The PDK used here is ASAP7 with modified .lib files: the timing, capacitance and power values were changed, while the .lef, .gds and wire RC files are unchanged. All results below are for the modified .lib, and differ from what the original PDK gives.

<file path="src/rtl/uart_pkg.sv">
// Shared definitions for the buffered UART transmitter: FSM encodings,
// parity modes and the baud-rate table with its divisor helper.
package uart_pkg;

    typedef logic [2:0] state_t;

    localparam state_t ST_IDLE  = 3'd0;
    localparam state_t ST_START = 3'd1;
    localparam state_t ST_DATA  = 3'd2;
    localparam state_t ST_PAR   = 3'd3;
    localparam state_t ST_STOP  = 3'd4;

    localparam int PAR_NONE = 0;
    localparam int PAR_ODD  = 1;
    localparam int PAR_EVEN = 2;

    function automatic int unsigned baud_rate(input int unsigned sel);
        case (sel)
            0:       return 115200;
            1:       return 57600;
            2:       return 38400;
            3:       return 19200;
            4:       return 9600;
            5:       return 230400;
            6:       return 460800;
            default: return 921600;
        endcase
    endfunction

    // Rounded clk/baud ratio, evaluated at elaboration only.
    function automatic int unsigned baud_div(input int unsigned clk_hz, input int unsigned sel);
        longint unsigned b;
        longint unsigned num;
        b   = 64'(baud_rate(sel));
        num = 64'(clk_hz) + (b / 64'd2);
        return 32'(num / b);
    endfunction

endpackage

</file>
<file path="src/rtl/sync_fifo.sv">
// Show-ahead synchronous FIFO with registered full/empty flags and an
// occupancy count; writes while full are ignored.
module sync_fifo #(
    parameter int W     = 8,
    parameter int DEPTH = 16
) (
    input  logic                     clk,
    input  logic                     reset,
    input  logic                     wr_en,
    input  logic [W-1:0]             wr_data,
    input  logic                     rd_en,
    output logic [W-1:0]             rd_data,
    output logic                     full,
    output logic                     empty,
    output logic [$clog2(DEPTH):0]   level
);

    localparam int AW = $clog2(DEPTH);
    localparam logic [AW:0] DEPTH_L = (AW+1)'(DEPTH);

    logic [W-1:0]  mem_q [DEPTH];
    logic [AW-1:0] wr_ptr_q, wr_ptr_d;
    logic [AW-1:0] rd_ptr_q, rd_ptr_d;
    logic [AW:0]   level_q, level_d;
    logic          full_q, full_d;
    logic          empty_q, empty_d;
    logic          do_wr, do_rd;

    always_comb begin
        do_wr    = wr_en && !full_q;
        do_rd    = rd_en && !empty_q;
        wr_ptr_d = wr_ptr_q;
        rd_ptr_d = rd_ptr_q;
        level_d  = level_q;
        // Power-of-two depth lets the pointers wrap naturally.
        if (do_wr) wr_ptr_d = wr_ptr_q + AW'(1);
        if (do_rd) rd_ptr_d = rd_ptr_q + AW'(1);
        case ({do_wr, do_rd})
            2'b10:   level_d = level_q + (AW+1)'(1);
            2'b01:   level_d = level_q - (AW+1)'(1);
            default: level_d = level_q;
        endcase
        full_d  = (level_d == DEPTH_L);
        empty_d = (level_d == '0);
    end

    always_ff @(posedge clk) begin
        if (reset) begin
            wr_ptr_q <= '0;
            rd_ptr_q <= '0;
            level_q  <= '0;
            full_q   <= 1'b0;
            empty_q  <= 1'b1;
        end else begin
            wr_ptr_q <= wr_ptr_d;
            rd_ptr_q <= rd_ptr_d;
            level_q  <= level_d;
            full_q   <= full_d;
            empty_q  <= empty_d;
        end
    end

    always_ff @(posedge clk) begin
        if (do_wr) mem_q[wr_ptr_q] <= wr_data;
    end

    assign rd_data = mem_q[rd_ptr_q];
    assign full    = full_q;
    assign empty   = empty_q;
    assign level   = level_q;

endmodule

</file>
<file path="src/rtl/uart_tx_fifo.sv">
// Buffered UART transmitter: FIFO-fed serialiser with selectable baud,
// data width, parity and stop bits; queued frames go out back to back.
module uart_tx_fifo
    import uart_pkg::*;
#(
    parameter int unsigned CLK_HZ     = 50_000_000,
    parameter int          DATA_W     = 8,
    parameter int          FIFO_DEPTH = 16,
    parameter int          PARITY     = 0,
    parameter int          STOP_BITS  = 1
) (
    input  logic                          clk,
    input  logic                          reset,
    input  logic [2:0]                    baud_set,
    input  logic                          wr_en,
    input  logic [DATA_W-1:0]             wr_data,
    output logic                          full,
    output logic                          empty,
    output logic [$clog2(FIFO_DEPTH):0]   level,
    output logic                          overflow,
    output logic                          txd,
    output logic                          busy,
    output logic                          tx_done
);

    // Slowest rate (9600) sets the counter width.
    localparam int CNT_W = $clog2(baud_div(CLK_HZ, 32'd4) + 32'd1);

    logic [CNT_W-1:0] div_tab [8];

    for (genvar g = 0; g < 8; g++) begin : g_div
        assign div_tab[g] = CNT_W'(baud_div(CLK_HZ, g));
    end

    state_t           state_q, state_d;
    logic [CNT_W-1:0] baud_cnt_q, baud_cnt_d;
    logic [CNT_W-1:0] div_q, div_d;
    logic [3:0]       bit_cnt_q, bit_cnt_d;
    logic [DATA_W-1:0] shift_q, shift_d;
    logic             par_q, par_d;
    logic             txd_q, txd_d;
    logic             busy_q, busy_d;
    logic             stop_end_q, stop_end_d;
    logic             tx_done_q, tx_done_d;
    logic             overflow_q, overflow_d;

    logic              pop;
    logic              load;
    logic              bit_tick;
    logic [DATA_W-1:0] fifo_data;
    logic              fifo_full, fifo_empty;

    // Host handshake: wr_data is taken on any cycle with wr_en=1 and full=0;
    // a write while full is dropped and flagged on overflow the next cycle.
    sync_fifo #(
        .W     (DATA_W),
        .DEPTH (FIFO_DEPTH)
    ) u_fifo (
        .clk     (clk),
        .reset   (reset),
        .wr_en   (wr_en),
        .wr_data (wr_data),
        .rd_en   (pop),
        .rd_data (fifo_data),
        .full    (fifo_full),
        .empty   (fifo_empty),
        .level   (level)
    );

    always_comb begin
        state_d    = state_q;
        div_d      = div_q;
        bit_cnt_d  = bit_cnt_q;
        shift_d    = shift_q;
        par_d      = par_q;
        stop_end_d = 1'b0;
        load       = 1'b0;
        bit_tick   = (baud_cnt_q == (div_q - CNT_W'(1)));
        baud_cnt_d = bit_tick ? '0 : baud_cnt_q + CNT_W'(1);

        case (state_q)
            ST_IDLE: begin
                baud_cnt_d = '0;
                if (!fifo_empty) load = 1'b1;
            end
            ST_START: begin
                if (bit_tick) begin
                    state_d   = ST_DATA;
                    bit_cnt_d = '0;
                end
            end
            ST_DATA: begin
                if (bit_tick) begin
                    shift_d = shift_q >> 1;
                    if (bit_cnt_q == 4'(DATA_W - 1)) begin
                        bit_cnt_d = '0;
                        state_d   = (PARITY != PAR_NONE) ? ST_PAR : ST_STOP;
                    end else begin
                        bit_cnt_d = bit_cnt_q + 4'd1;
                    end
                end
            end
            ST_PAR: begin
                if (bit_tick) begin
                    state_d   = ST_STOP;
                    bit_cnt_d = '0;
                end
            end
            ST_STOP: begin
                if (bit_tick) begin
                    if (bit_cnt_q == 4'(STOP_BITS - 1)) begin
                        stop_end_d = 1'b1;
                        if (!fifo_empty) load = 1'b1;
                        else             state_d = ST_IDLE;
                    end else begin
                        bit_cnt_d = bit_cnt_q + 4'd1;
                    end
                end
            end
            default: state_d = ST_IDLE;
        endcase

        // Baud and parity are fixed per frame at the moment the word is popped.
        if (load) begin
            state_d    = ST_START;
            shift_d    = fifo_data;
            div_d      = div_tab[baud_set];
            par_d      = (^fifo_data) ^ (PARITY == PAR_ODD);
            baud_cnt_d = '0;
            bit_cnt_d  = '0;
        end
        pop = load;

        case (state_q)
            ST_START: txd_d = 1'b0;
            ST_DATA:  txd_d = shift_q[0];
            ST_PAR:   txd_d = par_q;
            default:  txd_d = 1'b1;
        endcase
        busy_d     = (state_q != ST_IDLE);
        tx_done_d  = stop_end_q;
        overflow_d = wr_en && fifo_full;
    end

    always_ff @(posedge clk) begin
        if (reset) begin
            state_q    <= ST_IDLE;
            baud_cnt_q <= '0;
            div_q      <= '0;
            bit_cnt_q  <= '0;
            shift_q    <= '0;
            par_q      <= 1'b0;
            txd_q      <= 1'b1;
            busy_q     <= 1'b0;
            stop_end_q <= 1'b0;
            tx_done_q  <= 1'b0;
            overflow_q <= 1'b0;
        end else begin
            state_q    <= state_d;
            baud_cnt_q <= baud_cnt_d;
            div_q      <= div_d;
            bit_cnt_q  <= bit_cnt_d;
            shift_q    <= shift_d;
            par_q      <= par_d;
            txd_q      <= txd_d;
            busy_q     <= busy_d;
            stop_end_q <= stop_end_d;
            tx_done_q  <= tx_done_d;
            overflow_q <= overflow_d;
        end
    end

    assign full     = fifo_full;
    assign empty    = fifo_empty;
    assign overflow = overflow_q;
    assign txd      = txd_q;
    assign busy     = busy_q;
    assign tx_done  = tx_done_q;

endmodule

</file>
<file path="config.mk">
export PLATFORM = asap7
export DESIGN_NAME = uart_tx_fifo
export DESIGN_NICKNAME = d
export VERILOG_FILES = /design/src/rtl/uart_pkg.sv /design/src/rtl/sync_fifo.sv /design/src/rtl/uart_tx_fifo.sv
export SDC_FILE = /design/constraint.sdc
export NUM_CORES = 1
export LEC_CHECK = 0
export ABC_CLOCK_PERIOD_IN_PS = 385
export BC_NLDM_LIB_FILES = /design/modified/asap7sc7p5t_AO_RVT_FF_nldm_211120.lib /design/modified/asap7sc7p5t_INVBUF_RVT_FF_nldm_220122.lib /design/modified/asap7sc7p5t_OA_RVT_FF_nldm_211120.lib /design/modified/asap7sc7p5t_SIMPLE_RVT_FF_nldm_211120.lib /design/modified/asap7sc7p5t_SEQ_RVT_FF_nldm_220123.lib
export BUFFER_PORTS_ARGS = -buffer_cell BUFx2_ASAP7_75t_R
export CORE_UTILIZATION = 29
export CORNER = BC
export CTS_CLUSTER_SIZE = 40
export DETAILED_ROUTE_END_ITERATION = 8
export PLACE_DENSITY = 0.48
export SLEW_MARGIN = 20
export SYNTH_ARGS = -nofsm -noshare
export SYNTH_HDL_FRONTEND = slang
export SYNTH_HIERARCHICAL = 1
export SYNTH_MINIMUM_KEEP_SIZE = 0
export SYNTH_SLANG_ARGS = --single-unit
</file>
<file path="constraint.sdc">
# times in ps, capacitances in fF
create_clock -name clk -period 385 [get_ports clk]
set_input_delay 19.25 -clock clk [delete_from_list [all_inputs] [get_ports clk]]
set_output_delay 19.25 -clock clk [all_outputs]
set_load 1 [all_outputs]
</file>
<file path="asap7_excerpts/config.mk">
# Some lines of asap7/config.mk
# A value set with ?= is a default, which the design's own settings replace.
export DONT_USE_CELLS          = *x1p*_ASAP7* *xp*_ASAP7*
export DONT_USE_CELLS          += SDF* ICG*
export IO_PLACER_H             ?= M4
export IO_PLACER_V             ?= M5
export PLACE_DENSITY ?= 0.60
export MIN_ROUTING_LAYER       ?= M2
export MIN_CLK_ROUTING_LAYER   ?= M4
export MAX_ROUTING_LAYER       ?= M7
</file>
<file path="asap7_excerpts/tech.lef">
# Some lines of asap7/lef/asap7_tech_1x_201209.lef
LAYER M2
  TYPE ROUTING ;
  DIRECTION HORIZONTAL ;
  WIDTH 0.018 ;
  PITCH 0.045 0.036 ;
END M2
LAYER M3
  TYPE ROUTING ;
  DIRECTION VERTICAL ;
  PITCH 0.036 ;
  WIDTH 0.018 ;
END M3
LAYER M4
  TYPE ROUTING ;
  DIRECTION HORIZONTAL ;
  PITCH 0.048 ;
  WIDTH 0.024 ;
END M4
LAYER M5
  TYPE ROUTING ;
  DIRECTION VERTICAL ;
  PITCH 0.048 ;
  WIDTH 0.024 ;
END M5
LAYER M6
  TYPE ROUTING ;
  DIRECTION HORIZONTAL ;
  PITCH 0.064 ;
  WIDTH 0.032 ;
END M6
LAYER M7
  TYPE ROUTING ;
  DIRECTION VERTICAL ;
  PITCH 0.064 ;
  WIDTH 0.032 ;
  TYPE ROUTING ;
  DIRECTION VERTICAL ;
END M7
# Some lines of asap7/lef/asap7sc7p5t_28_R_1x_220121a.lef
SITE asap7sc7p5t
  CLASS CORE ;
  SIZE 0.054 BY 0.270 ;
END asap7sc7p5t
</file>
<file path="asap7_excerpts/setRC.tcl">
# Some lines of asap7/setRC.tcl
# kohm/um and fF/um, for estimates until the routed wires are extracted.
set_layer_rc -layer M2 -resistance 4.62311E-02 -capacitance 1.84542E-01
set_layer_rc -layer M3 -resistance 3.63251E-02 -capacitance 1.53955E-01
set_layer_rc -layer M4 -resistance 2.03083E-02 -capacitance 1.89434E-01
set_layer_rc -layer M5 -resistance 1.93005E-02 -capacitance 1.71593E-01
set_layer_rc -layer M6 -resistance 1.18619E-02 -capacitance 1.76146E-01
set_layer_rc -layer M7 -resistance 1.25311E-02 -capacitance 1.47030E-01
set_wire_rc -signal -resistance 3.23151E-02 -capacitance 1.73323E-01
set_wire_rc -clock -resistance 5.13971E-02 -capacitance 1.44549E-01
</file>
<file path="asap7_excerpts/modified/cells.lib">
/* modified .lib: these are not the original PDK's values */
/* An excerpt, not the whole library; the values are the modified ones that the flow read. Cells:
   for some kinds of gate, the type with the most instances after synthesis of the first run. It
   also covers part of the worst setup path after synthesis of the first run. Some of that path's
   arcs have their delay table, with only the index points near the path's slews and loads. Where
   several tables fit an arc's edges, the slowest sets its delay; tables that set no delay on this
   path are left out. Further tables are examples, with their first few index points only. All files
   have the units and conditions of the first. Everything else is left out. */
/* /design/modified/asap7sc7p5t_AO_RVT_FF_nldm_211120.lib (modified) */
library (asap7sc7p5t_AO_RVT_FF_nldm_211120) {
  delay_model : table_lookup;
  capacitive_load_unit (1,ff);
  leakage_power_unit : "1pW";
  time_unit : "1ps";
  voltage_unit : "1V";
  nom_voltage : 0.77;
  lu_table_template (delay_template_7x7_x1) {
    variable_1 : input_net_transition;
    variable_2 : total_output_net_capacitance;
  }
  power_lut_template (power_template_7x7_x1) {
    variable_1 : input_transition_time;
    variable_2 : total_output_net_capacitance;
  }
  cell (AO21x1_ASAP7_75t_R) {
    area : 0.08748;
    leakage_power () {
      value : 113.181;
    }
    pin (Y) {
      direction : output;
      function : "(A1 * A2) + (B)";
      max_capacitance : 46.08;
      internal_power () {
        related_pin : "B";
        when : "(!A1 * !A2)";
        rise_power (power_template_7x7_x1) {
          index_1 ("5, 10");
          index_2 ("0.72, 1.44");
          values ( \
            "0.0996504, 0.104338", \
            "0.0948656, 0.0987232" \
          );
        }
      }
    }
    pin (A1) {
      direction : input;
      capacitance : 0.632408;
    }
    pin (A2) {
      direction : input;
      capacitance : 0.646856;
    }
    pin (B) {
      direction : input;
      capacitance : 0.647152;
    }
  }
  cell (AO32x2_ASAP7_75t_R) {
    area : 0.13122;
    pin (Y) {
      direction : output;
      function : "(A1 * A2 * A3) + (B1 * B2)";
      max_capacitance : 92.16;
      timing () {
        related_pin : "A2";
        timing_sense : positive_unate;
        timing_type : combinational;
        when : "(A1 * A3 * !B1 * !B2)";
        cell_rise (delay_template_7x7_x1) {
          index_1 ("5, 10");
          index_2 ("2.88, 5.76");
          values ( \
            "17.9681, 21.6116", \
            "18.776, 22.4101" \
          );
        }
      }
    }
    pin (A1) {
      direction : input;
      capacitance : 0.57316;
    }
    pin (A2) {
      direction : input;
      capacitance : 0.478935;
    }
    pin (A3) {
      direction : input;
      capacitance : 0.527559;
    }
    pin (B1) {
      direction : input;
      capacitance : 0.497106;
    }
    pin (B2) {
      direction : input;
      capacitance : 0.452504;
    }
  }
}
/* /design/modified/asap7sc7p5t_INVBUF_RVT_FF_nldm_220122.lib (modified) */
library (asap7sc7p5t_INVBUF_RVT_FF_nldm_211120) {
  lu_table_template (delay_template_7x7_x1) {
    variable_1 : input_net_transition;
    variable_2 : total_output_net_capacitance;
  }
  cell (BUFx2_ASAP7_75t_R) {
    area : 0.0729;
    leakage_power () {
      value : 108.723;
    }
    pin (Y) {
      direction : output;
      function : "A";
      max_capacitance : 92.16;
    }
    pin (A) {
      direction : input;
      capacitance : 0.565501;
    }
  }
  cell (BUFx4f_ASAP7_75t_R) {
    area : 0.11664;
    pin (Y) {
      direction : output;
      function : "A";
      max_capacitance : 184.32;
      timing () {
        related_pin : "A";
        timing_sense : positive_unate;
        timing_type : combinational;
        cell_fall (delay_template_7x7_x1) {
          index_1 ("5, 10");
          index_2 ("5.76, 11.52");
          values ( \
            "10.6544, 13.3344", \
            "11.8554, 14.5304" \
          );
        }
      }
    }
    pin (A) {
      direction : input;
      capacitance : 1.06815;
    }
  }
  cell (INVx1_ASAP7_75t_R) {
    area : 0.04374;
    leakage_power () {
      value : 56.426;
    }
    pin (Y) {
      direction : output;
      function : "!A";
      max_capacitance : 46.08;
      timing () {
        related_pin : "A";
        timing_sense : negative_unate;
        timing_type : combinational;
        cell_rise (delay_template_7x7_x1) {
          index_1 ("5, 10, 20, 40");
          index_2 ("0.72, 1.44, 2.88, 5.76");
          values ( \
            "3.24328, 4.47649, 6.89132, 11.6542", \
            "4.16623, 5.52662, 7.93057, 12.7183", \
            "5.47239, 7.2794, 10.1268, 14.9171", \
            "7.29704, 9.69331, 13.5076, 19.2834" \
          );
        }
      }
    }
    pin (A) {
      direction : input;
      capacitance : 0.704227;
    }
  }
}
/* /design/modified/asap7sc7p5t_OA_RVT_FF_nldm_211120.lib (modified) */
library (asap7sc7p5t_OA_RVT_FF_nldm_211120) {
  lu_table_template (delay_template_7x7_x1) {
    variable_1 : input_net_transition;
    variable_2 : total_output_net_capacitance;
  }
  cell (OA21x2_ASAP7_75t_R) {
    area : 0.10206;
    leakage_power () {
      value : 113.657;
    }
    pin (Y) {
      direction : output;
      function : "(A1 * B) + (A2 * B)";
      max_capacitance : 92.16;
      timing () {
        related_pin : "A1";
        timing_sense : positive_unate;
        timing_type : combinational;
        cell_rise (delay_template_7x7_x1) {
          index_1 ("5, 10");
          index_2 ("1.44, 2.88, 5.76");
          values ( \
            "11.5195, 13.3833, 16.5759", \
            "12.5959, 14.4601, 17.6502" \
          );
        }
      }
    }
    pin (A1) {
      direction : input;
      capacitance : 0.711111;
    }
    pin (A2) {
      direction : input;
      capacitance : 0.745763;
    }
    pin (B) {
      direction : input;
      capacitance : 0.731769;
    }
  }
}
/* /design/modified/asap7sc7p5t_SIMPLE_RVT_FF_nldm_211120.lib (modified) */
library (asap7sc7p5t_SIMPLE_RVT_FF_nldm_250407) {
  lu_table_template (delay_template_7x7) {
    variable_1 : input_net_transition;
    variable_2 : total_output_net_capacitance;
  }
  power_lut_template (power_template_7x7) {
    variable_1 : input_transition_time;
    variable_2 : total_output_net_capacitance;
  }
  cell (AND3x1_ASAP7_75t_R) {
    area : 0.08748;
    cell_leakage_power : 114.134;
    leakage_power () {
      value : 114.134;
    }
    pin (Y) {
      direction : output;
      function : "(A * B * C)";
      max_capacitance : 46.08;
    }
    pin (A) {
      direction : input;
      capacitance : 0.712121;
    }
    pin (B) {
      direction : input;
      capacitance : 0.667567;
    }
    pin (C) {
      direction : input;
      capacitance : 0.703505;
    }
  }
  cell (AND4x2_ASAP7_75t_R) {
    area : 0.11664;
    pin (Y) {
      direction : output;
      function : "(A * B * C * D)";
      max_capacitance : 92.16;
      timing () {
        related_pin : "C";
        timing_sense : positive_unate;
        timing_type : combinational;
        cell_rise (delay_template_7x7) {
          index_1 ("10, 20, 40, 80");
          index_2 ("1.44, 2.88");
          values ( \
            "17.1285, 19.2224", \
            "18.0559, 20.148", \
            "19.7004, 21.836", \
            "22.3491, 24.5155" \
          );
        }
      }
    }
    pin (A) {
      direction : input;
      capacitance : 0.715964;
    }
    pin (B) {
      direction : input;
      capacitance : 0.66887;
    }
    pin (C) {
      direction : input;
      capacitance : 0.66639;
    }
    pin (D) {
      direction : input;
      capacitance : 0.685717;
    }
  }
  cell (FAx1_ASAP7_75t_R) {
    area : 0.20412;
    cell_leakage_power : 157.064;
    leakage_power () {
      value : 157.064;
    }
    pin (CON) {
      direction : output;
      function : "(!A * !B) + (!A * !CI) + (!B * !CI)";
      max_capacitance : 46.08;
      timing () {
        related_pin : "CI";
        timing_sense : negative_unate;
        timing_type : combinational;
        when : "(A * !B)";
        cell_fall (delay_template_7x7) {
          index_1 ("10, 20");
          index_2 ("2.88, 5.76, 11.52");
          values ( \
            "18.0432, 27.9395, 47.6119", \
            "20.5797, 30.5091, 50.2176" \
          );
        }
      }
    }
    pin (SN) {
      direction : output;
      function : "(A * B * !CI) + (A * !B * CI) + (!A * B * CI) + (!A * !B * !CI)";
      max_capacitance : 46.08;
    }
    pin (A) {
      direction : input;
      capacitance : 1.79809;
    }
    pin (B) {
      direction : input;
      capacitance : 1.97294;
    }
    pin (CI) {
      direction : input;
      capacitance : 1.45314;
    }
  }
  cell (NAND2x1_ASAP7_75t_R) {
    area : 0.08748;
    cell_leakage_power : 63.5298;
    leakage_power () {
      value : 63.5298;
    }
    pin (Y) {
      direction : output;
      function : "(!A) + (!B)";
      max_capacitance : 46.08;
      internal_power () {
        related_pin : "B";
        rise_power (power_template_7x7) {
          index_1 ("5, 10, 20");
          index_2 ("0.72, 1.44, 2.88");
          values ( \
            "0.173525, 0.189719, 0.204536", \
            "0.158265, 0.172315, 0.188657", \
            "0.15287, 0.161275, 0.172551" \
          );
        }
      }
    }
    pin (A) {
      direction : input;
      capacitance : 1.2732;
    }
    pin (B) {
      direction : input;
      capacitance : 1.27505;
    }
  }
  cell (NAND2x2_ASAP7_75t_R) {
    area : 0.1458;
    pin (Y) {
      direction : output;
      function : "(!A) + (!B)";
      max_capacitance : 92.16;
      timing () {
        related_pin : "B";
        timing_sense : negative_unate;
        timing_type : combinational;
        cell_fall (delay_template_7x7) {
          index_1 ("10, 20, 40");
          index_2 ("2.88, 5.76, 11.52");
          values ( \
            "7.36897, 10.1013, 15.4007", \
            "9.09702, 12.5857, 18.1605", \
            "11.1875, 15.8221, 23.0022" \
          );
        }
      }
    }
    pin (A) {
      direction : input;
      capacitance : 2.47693;
    }
    pin (B) {
      direction : input;
      capacitance : 2.62168;
    }
  }
  cell (NOR2x1_ASAP7_75t_R) {
    area : 0.08748;
    cell_leakage_power : 74.3141;
    leakage_power () {
      value : 74.3141;
    }
    pin (Y) {
      direction : output;
      function : "(!A * !B)";
      max_capacitance : 46.08;
    }
    pin (A) {
      direction : input;
      capacitance : 0.893341;
    }
    pin (B) {
      direction : input;
      capacitance : 0.905436;
    }
  }
  cell (NOR2x2_ASAP7_75t_R) {
    area : 0.1458;
    pin (Y) {
      direction : output;
      function : "(!A * !B)";
      max_capacitance : 92.16;
      timing () {
        related_pin : "A";
        timing_sense : negative_unate;
        timing_type : combinational;
        cell_rise (delay_template_7x7) {
          index_1 ("20, 40");
          index_2 ("1.44, 2.88, 5.76");
          values ( \
            "9.6792, 12.0898, 16.3356", \
            "11.7828, 14.7461, 19.8277" \
          );
        }
      }
    }
    pin (A) {
      direction : input;
      capacitance : 1.72881;
    }
    pin (B) {
      direction : input;
      capacitance : 1.8258;
    }
  }
  cell (OR3x1_ASAP7_75t_R) {
    area : 0.08748;
    cell_leakage_power : 110.666;
    leakage_power () {
      value : 110.666;
    }
    pin (Y) {
      direction : output;
      function : "(A) + (B) + (C)";
      max_capacitance : 46.08;
    }
    pin (A) {
      direction : input;
      capacitance : 0.666769;
    }
    pin (B) {
      direction : input;
      capacitance : 0.625451;
    }
    pin (C) {
      direction : input;
      capacitance : 0.659193;
    }
  }
  cell (OR5x1_ASAP7_75t_R) {
    area : 0.11664;
    pin (Y) {
      direction : output;
      function : "(A) + (B) + (C) + (D) + (E)";
      max_capacitance : 46.08;
      timing () {
        related_pin : "B";
        timing_sense : positive_unate;
        timing_type : combinational;
        cell_fall (delay_template_7x7) {
          index_1 ("5, 10");
          index_2 ("0.72, 1.44, 2.88");
          values ( \
            "21.2666, 23.7147, 27.676", \
            "22.0031, 24.4442, 28.4128" \
          );
        }
      }
    }
    pin (A) {
      direction : input;
      capacitance : 0.578687;
    }
    pin (B) {
      direction : input;
      capacitance : 0.532928;
    }
    pin (C) {
      direction : input;
      capacitance : 0.530883;
    }
    pin (D) {
      direction : input;
      capacitance : 0.531298;
    }
    pin (E) {
      direction : input;
      capacitance : 0.572882;
    }
  }
  cell (XNOR2x2_ASAP7_75t_R) {
    area : 0.16038;
    cell_leakage_power : 151.278;
    leakage_power () {
      value : 151.278;
    }
    pin (Y) {
      direction : output;
      function : "(A * B) + (!A * !B)";
      max_capacitance : 92.16;
      timing () {
        related_pin : "B";
        timing_sense : negative_unate;
        timing_type : combinational;
        when : "!A";
        cell_fall (delay_template_7x7) {
          index_1 ("5, 10");
          index_2 ("1.44, 2.88, 5.76");
          values ( \
            "29.472, 32.5856, 37.6868", \
            "30.9121, 34.0196, 39.1201" \
          );
        }
      }
    }
    pin (A) {
      direction : input;
      capacitance : 1.2554;
    }
    pin (B) {
      direction : input;
      capacitance : 1.17663;
    }
  }
}
/* /design/modified/asap7sc7p5t_SEQ_RVT_FF_nldm_220123.lib (modified) */
library (asap7sc7p5t_SEQ_RVT_FF_nldm_220123) {
  lu_table_template (delay_template_7x7) {
    variable_1 : input_net_transition;
    variable_2 : total_output_net_capacitance;
  }
  power_lut_template (passive_power_template_7x1) {
    variable_1 : input_transition_time;
  }
  cell (DFFHQNx1_ASAP7_75t_R) {
    area : 0.2916;
    leakage_power () {
      value : 266.735;
    }
    pin (QN) {
      direction : output;
      function : "IQN";
      max_capacitance : 46.08;
      timing () {
        related_pin : "CLK";
        timing_sense : non_unate;
        timing_type : rising_edge;
        cell_rise (delay_template_7x7) {
          index_1 ("5, 10");
          index_2 ("1.44, 2.88, 5.76, 11.52");
          values ( \
            "33.3776, 38.2796, 46.4846, 60.847", \
            "34.7574, 39.665, 47.8884, 62.2626" \
          );
        }
      }
    }
    pin (CLK) {
      direction : input;
      capacitance : 0.615972;
      internal_power () {
        when : "(!D * !QN)";
        fall_power (passive_power_template_7x1) {
          index_1 ("5, 10");
          values ( \
            "0.751836, 0.745767" \
          );
        }
      }
    }
    pin (D) {
      direction : input;
      capacitance : 0.733193;
    }
    ff (IQN,IQNN) {
      clocked_on : "CLK";
      next_state : "!D";
    }
  }
}
</file>
(results with the modified .lib)
## The excerpt's cells in the synthesized netlist of the first run

Instances and area:

| cell | count | total area (um^2) |
|---|---|---|
| DFFHQNx1 | 194 | 56.570 |
| NAND2x1 | 143 | 12.510 |
| AO21x1 | 110 | 9.623 |
| INVx1 | 95 | 4.155 |
| OA21x2 | 88 | 8.981 |
| NOR2x1 | 60 | 5.249 |
| AND3x1 | 58 | 5.074 |
| BUFx2 | 55 | 4.010 |
| OR3x1 | 37 | 3.237 |
| XNOR2x2 | 25 | 4.010 |
| NAND2x2 | 5 | 0.729 |
| AND4x2 | 3 | 0.350 |
| OR5x1 | 3 | 0.350 |
| NOR2x2 | 2 | 0.292 |
| BUFx4f | 2 | 0.233 |
| FAx1 | 1 | 0.204 |
| AO32x2 | 1 | 0.131 |
| types not in the excerpt (29) | 260 | 32.878 |
| all cells | 1,142 | 148.585 |

## Worst setup path after synthesis of the first run, arc by arc

OpenSTA, ideal clock, no wires.

| start of the path | value |
|---|---|
| kind | register -> register |
| launch clock arrival | 0.0 ps |

Arcs:

| cell | pins | edge in and out | slew at the input (ps) | load capacitance (fF) | cell delay (ps) | output arrival (ps) |
|---|---|---|---|---|---|---|
| DFFHQNx1 | CLK to QN | rise to rise | 0.0 | 4.21 | 40.7 | 40.7 |
| AND4x1 | B to Y | rise to rise | 30.0 | 3.13 | 21.3 | 62.0 |
| BUFx6f | A to Y | rise to rise | 15.8 | 8.91 | 12.4 | 74.4 |
| AND3x4 | A to Y | rise to rise | 8.8 | 3.15 | 12.9 | 87.4 |
| XNOR2x2 | B to Y | rise to fall | 7.0 | 0.53 | 28.1 | 115.5 |
| OR5x1 | B to Y | fall to fall | 7.6 | 0.67 | 21.5 | 137.0 |
| OR4x1 | A to Y | fall to fall | 8.5 | 2.36 | 21.8 | 158.7 |
| AND2x4 | A to Y | fall to fall | 14.0 | 5.03 | 12.1 | 170.9 |
| BUFx4f | A to Y | fall to fall | 6.3 | 6.32 | 11.2 | 182.1 |
| INVx1 | A to Y | fall to rise | 7.9 | 3.18 | 8.0 | 190.1 |
| NAND2x2 | B to Y | rise to fall | 13.1 | 9.55 | 14.4 | 204.5 |
| NOR2x2 | A to Y | fall to rise | 23.9 | 2.38 | 11.7 | 216.3 |
| FAx1 | CI to CON | rise to fall | 13.2 | 3.50 | 21.0 | 237.3 |
| INVx1 | A to Y | fall to rise | 35.5 | 1.15 | 8.2 | 245.5 |
| AO32x2 | A2 to Y | rise to rise | 9.9 | 3.91 | 20.1 | 265.5 |
| XNOR2x1 | B to Y | rise to rise | 14.1 | 1.29 | 20.5 | 286.1 |
| AND4x2 | C to Y | rise to rise | 20.3 | 0.73 | 17.1 | 303.1 |

| end of the path | value |
|---|---|
| arrival time | 303.1 ps |
| data required time | 371.5 ps |
| setup slack | 68.3 ps |

(results with the modified .lib)
==> results of run 1 <==
-- tightest hold or removal path, delay by kind of cell --
| family | cells | cell delay (ps) |
|---|---|---|
| buffers and inverters | 1 | 13 |
| AO/OA/AOI/OAI | 2 | 16 |
| AND/OR/NAND/NOR | 1 | 11 |
-- cell families after synthesis --
| logic type | synth area share [%] |
|---|---|
| fa+ha+maj | 0.137 |
| simple gates | 25.6 |
| xor+xnor | 4.72 |
| flops | 38.1 |
| compound gates | 23.2 |
| buf+inv | 8.34 |
-- worst paths after layout --
| path | depth (start not counted) | slack [ps] | to | start |
|---|---|---|---|---|
| max reg2reg | 14 | 37 | u_fifo/full$_SDFF_PP0_ | div_q[2]$_SDFFE_PP0P_ |
| min | 4 | 3 | div_q[7]$_SDFFE_PP0P_ | baud_set[1] |
| max | 14 | 37 | u_fifo/full$_SDFF_PP0_ | div_q[2]$_SDFFE_PP0P_ |
| min reg2reg | 1 | 30 | tx_done$_SDFF_PP0_ | stop_end_q$_SDFF_PP0_ |
-- power by group through the flow --
| stage | clock [mW] | sequential [mW] | combinational, mW |
|---|---|---|---|
| 4_1_cts | 0.959 | 1.15 | 1.09 |
| 2_1_floorplan | 0 | 1.15 | 1.02 |
| 3_5_place_dp | 0 | 1.17 | 1.08 |
| 6_report | 0.947 | 1.15 | 1.08 |
| 5_1_grt | 0.984 | 1.16 | 1.14 |
| 3_3_place_gp | 0 | 1.17 | 1.08 |
-- cell usage in the layout (no fill, tap or decap), types with 8 or more instances in the layout --
cell type and count:
BUFx16f 19, OR2x2 17, AND4x1 14, AND3x1 58, AND5x1 14, XOR2x2 10
OA21x2 88, AOI21x1 8, XNOR2x2 25, BUFx2 37, INVx1 95, AOI211x1 15
DFFHQNx1 193, AND2x2 19, OA211x2 73, OAI21x1 14, AO21x1 110, NOR2x1 60
OR3x1 37, NAND2x1 143
-- state kept, by name (all words and copies together), names as in the netlist, 3 cells and up, named ones only --
register,flops
shift_q,8
state_q,3
u_fifo/rd_ptr_q,4
u_fifo/level,5
baud_cnt_q,13
u_fifo/wr_ptr_q,4
u_fifo/mem_q,128
bit_cnt_q,4
div_q,13
-- Yosys cell counts (10+ instances only) --
cell type | number | area (sq um)
INVx1 | 95 | 4.16
BUFx3 | 18 | 1.57
BUFx2 | 55 | 4.01
OA21x2 | 88 | 8.98
OAI21x1 | 14 | 1.63
XOR2x2 | 10 | 1.60
AO21x1 | 110 | 9.62
AND4x1 | 14 | 1.43
AND3x1 | 58 | 5.07
OR3x1 | 37 | 3.24
AND2x2 | 19 | 1.66
DFFHQNx1 | 194 | 56.6
AOI211x1 | 15 | 2.62
OA211x2 | 73 | 8.51
NAND2x1 | 143 | 12.5
AND5x1 | 14 | 1.63
OR2x2 | 17 | 1.49
NOR2x1 | 60 | 5.25
XNOR2x2 | 25 | 4.01
-- through the flow --
| step | setup WS (ps) | instance area [sq um] | cells | hold WS, ps | util (%) |
|---|---|---|---|---|---|
| 4_1_cts | 39.4 | 157 | 1297 | 1.07 | 31.1 |
| 3_3_place_gp | 38.5 | 148 | 1252 | 29.0 | 29.2 |
| 6_report | 37.2 | 157 | 1297 | 2.95 | 31.1 |
| 3_5_place_dp | 36.6 | 148 | 1252 | 29.1 | 29.2 |
| 5_1_grt | 28.4 | 157 | 1297 | 2.37 | 31.1 |
| 2_1_floorplan | 68.3 | 149 | 1142 | 15.9 | - |
-- area by class of cell --
| type | instances | area share, % |
|---|---|---|
| timing repair buffer | 45 | 2.20 |
| clock buffer | 21 | 4.06 |
| tap | 166 | 3.08 |
| multi-input combinational | 764 | 50.7 |
| clock inverter | 11 | 1.26 |
| inverter | 96 | 2.68 |
| sequential | 194 | 36.0 |
-- routing by layer --
metal | vias up | GRT usage [%]
M7 | - | 0
M6 | 0 | 0
M5 | 0 | 1.59
M4 | 51 | 1.84
M3 | 256 | 12.3
M2 | 5235 | 14.3
M1 | 3827 | -
==> summary by stage, run 1 <==
Clock tree
CTS saw 194 sinks. The clock tree buffer depth is 2. The count of H-tree levels built during CTS is 4.

In this run, CTS created clock tree buffers numbering 17. TritonCTS built the clock tree. The cell chosen for the clock root is BUFx8. For this design, the CTS-stage hold fixing added 13 buffers.

The clock slew at the register clock pins of the worst setup and hold paths is 9 ps. In this run, post-CTS repair resized a total of 0 instances. The buffers inserted during post-CTS setup optimization is 0. The clock network latency to the later pin of the worst-skew pair is 49 ps.

Logic synthesis
The number of library cell types mapped by synthesis is 46. The proportion of register bits with asynchronous set or reset after synthesis is 0%. The mean area per synthesized cell is 0.130 sq um.

The post-synthesis instance total is 1142. The Yosys step of the flow raised 33 warnings. The combined area of all synthesized cells is 149 sq um. For this run, the leading register cell type out of synthesis is DFFHQNx1. Summing the sequential cell areas from Yosys gives 38.1% of the chip area. Synthesis produced a netlist with a net count of 1157. The flip-flop and latch count after synthesis is 194.

Critical path
In this run the worst path has a maximum fanout of 23. The data required time at the worst endpoint is 421 ps. In this design, the stage delay of the slowest critical-path cell is 43 ps. At the worst endpoint, the arrival time is 383 ps. The setup path with the least slack is of type reg -> reg.

The critical path startpoint category is a register. The buffer and inverter count on the worst path is 2. The worst setup path is captured at a register. The critical path goes through AND4x1 > AND5x2 > XNOR2x2 > OR5x1 > OR4x1 > AND2x4 > INVx1 > NAND2x2 > NOR2x2 > FAx1 > INVx1 > AO32x2 > XNOR2x1 > AND4x2. Broken down by cell family, the worst path's largest delay share belongs to simple AND/OR/NAND/NOR gates. The largest individual stage delay along the critical path comes from the cell DFFHQNx1. The cell that appears most often on the critical path is INVx1.

Final layout
In the final layout, the share of cells above drive strength 1 is 30.4%. The number of antenna diodes in the final layout is 0. In the final layout, the multi-input gates occupy 79.6 sq um. The register area is 56.6 sq um. The filler cells instantiated in the layout total 2323. The final layout contains 1133 nets.

The area growth from synthesis to layout is 5.71%.

Detailed routing
The routed wire length on M4 is 126 um. Dividing the detail-routed wire length by the instance count gives 2.33 um. The M3 wire length is 1500 um.

The count of nets left with antenna violations once routing finished came out at 0. The routed layout has 9369 vias. The first detailed-routing pass ran for 3 iterations. The mean number of vias per cell is 7.22. The uppermost layer routed is M5. The number of DRC markers in iteration 0 is 184. The M2 layer wirelength in the final routing is 1340 um.

For this run, design rule violations remaining after detail routing come to 0. After detailed routing, the total wire length is 3020 um.

STA
Of the available clock period, the critical path in the final layout requires 90.3%. The top achievable clock speed is 2880 MHz. The worst clock skew is 10.6 ps. The worst path needs 348 ps of the cycle, external delays included. The post-route setup TNS is 0 ps. The number of setup violations in the final report is 0. The slew of the pin with the lowest slew margin is 107 ps. The final count of hold timing violations is 0.

Setup repair after global routing left no endpoint under its margin. The total count of max-transition violations in the final report is 0. The worst slew margin relative to its limit is 66.5%.

Power
The internal portion of the total power is 2.07 mW. For this design the ratio of total power to cell area is 20200 nW/um^2. The design draws 3.17 mW. The register share of total power is 36.3%. The worst-case IR drop observed on VDD is 5.21 mV.

The combinational share of power is 33.9%. The total leakage power is 144 nW. The switching power is 1.10 mW. In this run switching power makes up 34.8% of total power. The clock network fraction of total power is 29.8%.

Run
The max-cap violation count is 0.

Global routing
The largest net degree at the start of global routing is 49. Global routing used 6.17% of the available tracks. The first global-routing pass estimated 4640 um of wire. Global routing finished with a remaining overflow of 0. The via count of the first global-routing pass is 8438.

Min path
The worst hold path belongs to the class in -> reg.

Placed design
The wire-length estimate of the detail-placed layout is 1980 um. The quantity of I/O buffers inserted on ports is 24. The weighted congestion reported at the end of routability-driven placement is 0.541.

Floorplanning
During I/O placement, the number of pins put on the boundary was 25. The initial utilization of the core area, before any placement, comes to 29.4%. The horizontal die dimension is 24.6 um. The die covers 607 sq um. The die is 24.6 um tall.

The core region is 506 sq um. In this run the core area contains 83 standard-cell rows.

Status
The flow ran to the end, and the final reports show no timing, DRC or antenna violations.
Note: power is estimated with default switching activity, not from simulation.
==> run 2, diff against run 1 <==
ABC_CLOCK_PERIOD_IN_PS = 320   (was 385)
clock period = 320 ps   (was 385 ps; I/O delays follow)
(results with the modified .lib)
==> summary by stage, run 2 (synthesized netlist as in run 1, its figures left out) <==
Global routing
The via count of the first global-routing pass is 8782. Global routing used 6.21% of the available tracks. The wire length of the first global-routing pass is 4690 um. Entering global routing, the biggest net connects 33 pins. The remaining global-route overflow is 0.

STA
The minimum clock period is 309 ps. For the final routed database, the setup TNS stands at 0 ps. The worst path meets setup with 11.2 ps of slack. The clock arrives with 7.00 ps of skew. Setup repair after global routing left no endpoint under its margin. The number of setup violations in the final report is 0.

The total count of max-transition violations in the final report was 0. The worst slew margin relative to its limit is 65.3%. The final cycle utilization of the critical path is 96.5%. The slew of the pin with the lowest slew margin is 111 ps. The final count of hold timing violations is 0. Timing would allow up to 3240 MHz.

Clock tree
The cell chosen for the clock root is BUFx8. Once the clock tree was built, the resizer swapped 0 gates to a different size. After clock tree synthesis, the clock-pin slew on the worst setup and hold paths is 11 ps.

The clock network latency to the later pin of the worst-skew pair is 45 ps. The number of buffers created by CTS is 17. Clock tree synthesis found a total of 194 sinks. The buffers inserted during post-CTS setup optimization is 0. The count of H-tree levels built during CTS is 4. The clock tree buffer depth is 2. The CTS tree is built.

Floorplanning
The height of the chip is 24.6 um. For this configuration, the core starts out at a cell density of 29.4%. The die covers 607 sq um. During I/O placement, the number of pins put on the boundary was 25.

The core region is 506 sq um. The floorplan has 83 rows. The horizontal die dimension is 24.6 um.

Placed design
Once detailed placement completed, the half-perimeter wirelength came to 2040 um. Prior to clock tree synthesis, the placed netlist has a worst setup slack of 14.9 ps. Buffers placed on the I/O ports in this run total 24. The weighted congestion reported at the end of routability-driven placement is 0.527. The number of placed instances, taps included, is 1265.

Final layout
The share of final-layout standard cells stronger than drive strength 1 is 31.2%. The layout net count is 1147. The area occupied by multi-input gates is 79.6 sq um. The number of inserted diodes is 0. The final instance count without filler cells is 1310. In the layout the commonest cells are DFFHQNx1, NAND2x1, AO21x1, INVx1, OA21x2. After filler insertion, the fill cell instance count of the layout stands at 2314. In the final layout, the registers with the most flip-flops are u_fifo/mem_q (128), baud_cnt_q (13), div_q (13). The register with the most flip-flops in the layout has 128 of them. The most common library cell in the layout ignoring fill and taps is DFFHQNx1. More flip-flops sit in one register than any other, and that register is u_fifo/mem_q.

Measured on the finished design, the core utilization comes to 31.2%. The layout overhead on the synthesized area is 6.17%. Summing all flip-flop and latch instances after layout gives 56.6 sq um.

Critical path
For the worst setup path, the data required time is 352 ps. The endpoint type of the worst setup path is a register. The kind of critical path is reg -> reg. For the worst setup path, the data arrival time is 340 ps. The maximum fanout along the worst path is 9. The worst setup path is launched from a register.

Power
In this run the power density over the cells is 24100 nW/um^2. The largest vdd supply drop is 6.21 mV. For this design the total switching power over the nets is 1.33 mW.

Net switching is 34.8% of the power. The total leakage power is 145 nW. The clock network fraction of total power is 28.3%.

The combinational share of power is 35.5%. The register share of total power is 36.2%. The internal power of the cells totals 2.48 mW. Overall power consumption after layout is estimated at 3.81 mW.

Detailed routing
For this block, wires on M2 add up to 1320 um. Across all layers, the routed design uses 9422 vias. The post-route DRC violation count is 0. The routed design uses 1580 um of M3 wire. Wires add up to 3050 um. The mean number of vias per cell is 7.19. Dividing the detail-routed wire length by the instance count gives 2.33 um. The uppermost layer routed is M5. After the first detailed-routing iteration, the DRC count stood at 132. The first TritonRoute pass finished after 3 iterations. In this run the remaining antenna-violating nets after routing total 0.

In the detailed route, the total length drawn on M4 is 98 um.

Min path
The path class of the tightest hold or removal check is in -> reg.

Status
The flow ran to the end, and the final reports show no timing, DRC or antenna violations.

Run
Max-cap violations in this run came to 0.
==> run 2: changes by cell type in the layout (fill, tap and decap cells not counted), sizes merged <==
cell	change
BUF	+15
CKINVDC	-1
INV	-1
==> run 2: worst max-delay path, cell delays in order, from the launching register on <==
cell	delay, ps
DFFHQNx1	35
AND4x1	29
AND5x2	23
XNOR2x2	30
OR5x1	24
OR4x1	23
AND2x4	11
INVx1	7
NAND2x2	8
NOR2x2	10
FAx1	24
INVx1	10
AO32x2	20
XNOR2x1	21
AND4x2	17
==> run 2: stage by stage <==
step | hold WS [ps] | area, sq um
after global placement | 25.3 | 149
after floorplan | 12.6 | 149
after global routing | 0.529 | 158
final | 3.80 | 158
after CTS | 0.0430 | 158
after detailed placement | 25.4 | 149
==> run 2: layout make-up <==
| class | count | area share (%) |
|---|---|---|
| Sequential cell | 194 | 35.9 |
| Timing Repair Buffer | 59 | 3.07 |
| Tap cell | 166 | 3.07 |
| Multi-Input combinational cell | 764 | 50.5 |
| Clock inverter | 9 | 0.998 |
| Inverter | 96 | 2.67 |
| Clock buffer | 22 | 3.85 |
==> run 2: routing by layer <==
metal,GRT usage (%),vias up
M1,-,3852
M2,13.9,5300
M3,13.1,224
M4,1.59,46
M5,1.59,0
M6,0,0
M7,0,-
==> run 2: repair_timing <==
item,CTS,global route
endpoints found under the hold margin,121,0
hold buffers,14,0
endpoints found under the setup margin,0,0
==> run 2: power by group through the flow <==
| stage | combinational [mW] | clock [mW] | sequential [mW] |
|---|---|---|---|
| floorplan | 1.22 | 0 | 1.38 |
| global placement | 1.35 | 0 | 1.41 |
| detailed placement | 1.36 | 0 | 1.41 |
| CTS | 1.36 | 1.09 | 1.38 |
| global route | 1.42 | 1.12 | 1.39 |
| finish | 1.35 | 1.08 | 1.38 |
==> run 2: worst paths after layout <==
path,from,to,slack (ps),cells past startpoint
setup / recovery,div_q[3]$_SDFFE_PP0P_,u_fifo/full$_SDFF_PP0_,11,14
hold / removal,wr_data[3],u_fifo/mem_q[1][3]$_DFFE_PP_,4,3
setup reg to reg,div_q[3]$_SDFFE_PP0P_,u_fifo/full$_SDFF_PP0_,11,14
hold reg to reg,stop_end_q$_SDFF_PP0_,tx_done$_SDFF_PP0_,30,1
==> run 3, diff against run 2 <==
ABC_CLOCK_PERIOD_IN_PS = 395   (was 320)
PLACE_DENSITY = default   (was 0.48)
SYNTH_HIERARCHICAL = default   (was 1)
SYNTH_MINIMUM_KEEP_SIZE = default   (was 0)
clock period = 395 ps   (was 320 ps; I/O delays follow)
(results with the modified .lib)
==> summary by stage, run 3 <==
STA
The worst path uses 83.8% of the clock period. In this run the tightest slew margin relative to its limit is 60.9%. The post-route setup TNS is 0 ps.

The total count of max-transition violations in the final report is 0. The top achievable clock speed is 3020 MHz. Setup repair after global routing left no endpoint under its margin. The slew of the pin with the lowest slew margin is 125 ps. The routed design could run at a clock period as short as 331 ps. The number of setup violations in the final report is 0. The worst clock skew is 7.56 ps. The final count of hold timing violations is 0.

Floorplanning
The core region is 495 sq um. From bottom edge to top edge, the die measures 24.4 um. The starting utilization of the core area is 29.4%. The floorplan step defined a die boundary enclosing 595 sq um.

In this run the core area contains 82 standard-cell rows. The die is 24.4 um wide. In this run the count of I/O pins placed on the die edge is 25.

Logic synthesis
Yosys attributes the largest share of cell area to DFFHQNx1, NAND2x1, OA211x2. Summing the sequential cell areas from Yosys gives 38.9% of the chip area. The mean area per synthesized cell is 0.125 sq um. The flip-flop and latch count after synthesis is 194. The synthesized netlist contains 42 unique library cells. The proportion of netlist area held by the largest area contributor is 38.9%. For this run, the number of Yosys warnings is 1. Yosys instantiated no cell more often than DFFHQNx1.

For this run, asynchronously set or reset flops after synthesis account for 0%. The mapped netlist covers 146 sq um. The most used flip-flop cell after synthesis is DFFHQNx1. Sorting the synthesized cells by how often they occur yields DFFHQNx1, NAND2x1, INVx1. The post-synthesis instance total is 1166. Of all cell types, the one taking the most synthesized area is DFFHQNx1. The net count of the mapped netlist is 1181.

Detailed routing
After detailed routing, the average wire length per cell comes to 2.13 um. The total wirelength of the detailed-routed design is 2790 um. The post-route antenna net violation count is 0. The first TritonRoute pass finished after 4 iterations.

The post-route DRC violation count is 0. The number of DRC markers in iteration 0 is 266. The mean number of vias per cell is 7.22. The final route contains 9466 vias.

Placed design
Buffers placed on the I/O ports in this run total 24. The congestion estimate from routability-driven global placement came to 0.547. The wire-length estimate of the detail-placed layout is 1810 um.

Final layout
In the final layout, the share of cells above drive strength 1 is 27.7%. The library cells used most frequently in the layout, excluding fill and tap cells, are DFFHQNx1, NAND2x1, INVx1, AO21x1, OA21x2. The flip-flop count of the largest register, all copies and words added is 128. From synthesis to final layout, the design area changed by 7.13%.

The largest registers in the layout are u_fifo.mem_q (128), baud_cnt_q (13), div_q (13). The register with the highest flop count is u_fifo.mem_q. The repair_antennas step left the layout with diodes totalling 0. The most common library cell in the layout ignoring fill and taps is DFFHQNx1. The layout net count is 1149.

Power
The cell-internal power is 2.03 mW. The combinational share of power is 33.7%. The register share of total power is 36.6%. For this design the ratio of total power to cell area is 20100 nW/um^2. The switching fraction of total power is 35.2%. The total power after layout is 3.13 mW. IR analysis of the VDD net gives a maximum drop of 4.87 mV.

The total leakage power is 143 nW. The clock network fraction of total power is 29.7%. The switching power is 1.10 mW.

Global routing
The global routing M4 resource utilization is 1.69%. The remaining global-route overflow is 0. After global routing, the most crowded layer is M2. The wire length of the first global-routing pass is 4320 um. For this run, global-route usage on M2 was measured as 14.4%. The largest net degree at the start of global routing is 37. In the global route stage, overall resource usage came out at 5.75%. The via count of the first global-routing pass is 8344.

Global routing used 10.7% of the available M3 tracks.

Critical path
In this run the worst path has a maximum fanout of 14. The worst setup path is launched from a register. The number of buffers and inverters on the critical path is 2. At the worst endpoint, the arrival time is 364 ps. The maximum single-stage delay on the critical path is 50 ps.

The cell type of the slowest stage on the worst timing path is DFFHQNx1. The data required time at the worst endpoint is 428 ps. The worst setup path is captured at a register. The kind of critical path is reg -> reg. Broken down by cell family, the worst path's largest delay share belongs to simple AND/OR/NAND/NOR gates.

Traced cell by cell, the critical path runs through AND4x1 > AND5x2 > XNOR2x1 > AND3x1 > AND5x1 > OR2x6 > AND2x2 > FAx1 > NOR2x1 > INVx1 > OR3x1 > INVx1 > AO22x2 > XNOR2x1 > AND4x1.

Status
The flow ran to the end, and the final reports show no timing, DRC or antenna violations.

Clock tree
The count of H-tree levels built during CTS is 4. The CTS tree is built. Clock-pin slew was measured on the worst setup and hold paths at 11 ps. Once the clock tree was built, the resizer swapped 0 gates to a different size. The clock net in this run drives a total of 194 sinks. The clock tree buffer depth is 2. Buffers inserted during clock tree synthesis total 17.

Post-CTS timing repair inserted 0 buffers for setup. Clock latency on the worst-skew pair, taken at its later pin, is 45 ps. The cell chosen for the clock root is BUFx8.

Min path
The worst hold-check path type is in -> reg.

Run
The max-cap violation count is 0.
## run 3: stage by stage
step | area [sq um] | hold slack, ps | util (%) | cells | setup WS [ps]
after floorplan | 146 | 17.5 | - | 1166 | 79.5
final | 156 | 0.991 | 31.5 | 1311 | 64.2
after detailed placement | 146 | 27.7 | 29.4 | 1268 | 66.4
after global placement | 146 | 27.5 | 29.4 | 1268 | 69.0
after global routing | 156 | 1.44 | 31.5 | 1311 | 54.2
after CTS | 156 | 0.473 | 31.5 | 1311 | 64.2
## run 3: final cells by class
type | count | area, sq um
inverter | 116 | 5.07
multi-input combinational | 762 | 76.7
sequential | 194 | 56.6
clock buffer | 20 | 6.05
clock inverter | 12 | 3.40
tap | 164 | 4.78
fill | 2111 | 339
timing repair buffer | 43 | 3.31
## run 3: routing by layer
layer / routed length (um) / up-vias
M1: - / 3823
M2: 1280 / 5242
M3: 1280 / 355
M4: 166 / 43
M5: 59 / 3
M6: 4 / 0
M7: 0 / -
## run 3: cells by family after synthesis
family | after synthesis | share of synthesized area (%)
AND/OR/NAND/NOR | 433 | 27.1
AO/OA/AOI/OAI | 292 | 21.4
buffers and inverters | 210 | 8.43
flip-flops | 194 | 38.9
XOR/XNOR | 36 | 4.07
adder cells (fa/ha/maj) | 1 | 0.140
## run 3: timing repair
item | 4_1_cts | 5_1_grt
endpoints found under the setup margin | 0 | 0
hold buffers | 11 | 0
endpoints found under the hold margin | 75 | 0
## run 3: worst paths after layout
kind,startpoint,to,slack [ps],cells past startpoint
setup / recovery,div_q[3]$_SDFFE_PP0P_,u_fifo.full$_SDFF_PP0_,64,15
hold / removal,reset,u_fifo.level[2]$_SDFF_PP0_,1,2
hold reg to reg,stop_end_q$_SDFF_PP0_,tx_done$_SDFF_PP0_,30,1
setup reg to reg,div_q[3]$_SDFFE_PP0P_,u_fifo.full$_SDFF_PP0_,64,15
## run 3: power by group through the flow
stage                     Clock (mW)  Combinational, mW  Sequential [mW]
after global placement             0               1.05             1.17
after floorplan                    0               1.03             1.12
after detailed placement           0               1.05             1.17
after global routing           0.959               1.11             1.16
after CTS                      0.935               1.06             1.15
final                          0.930               1.06             1.15
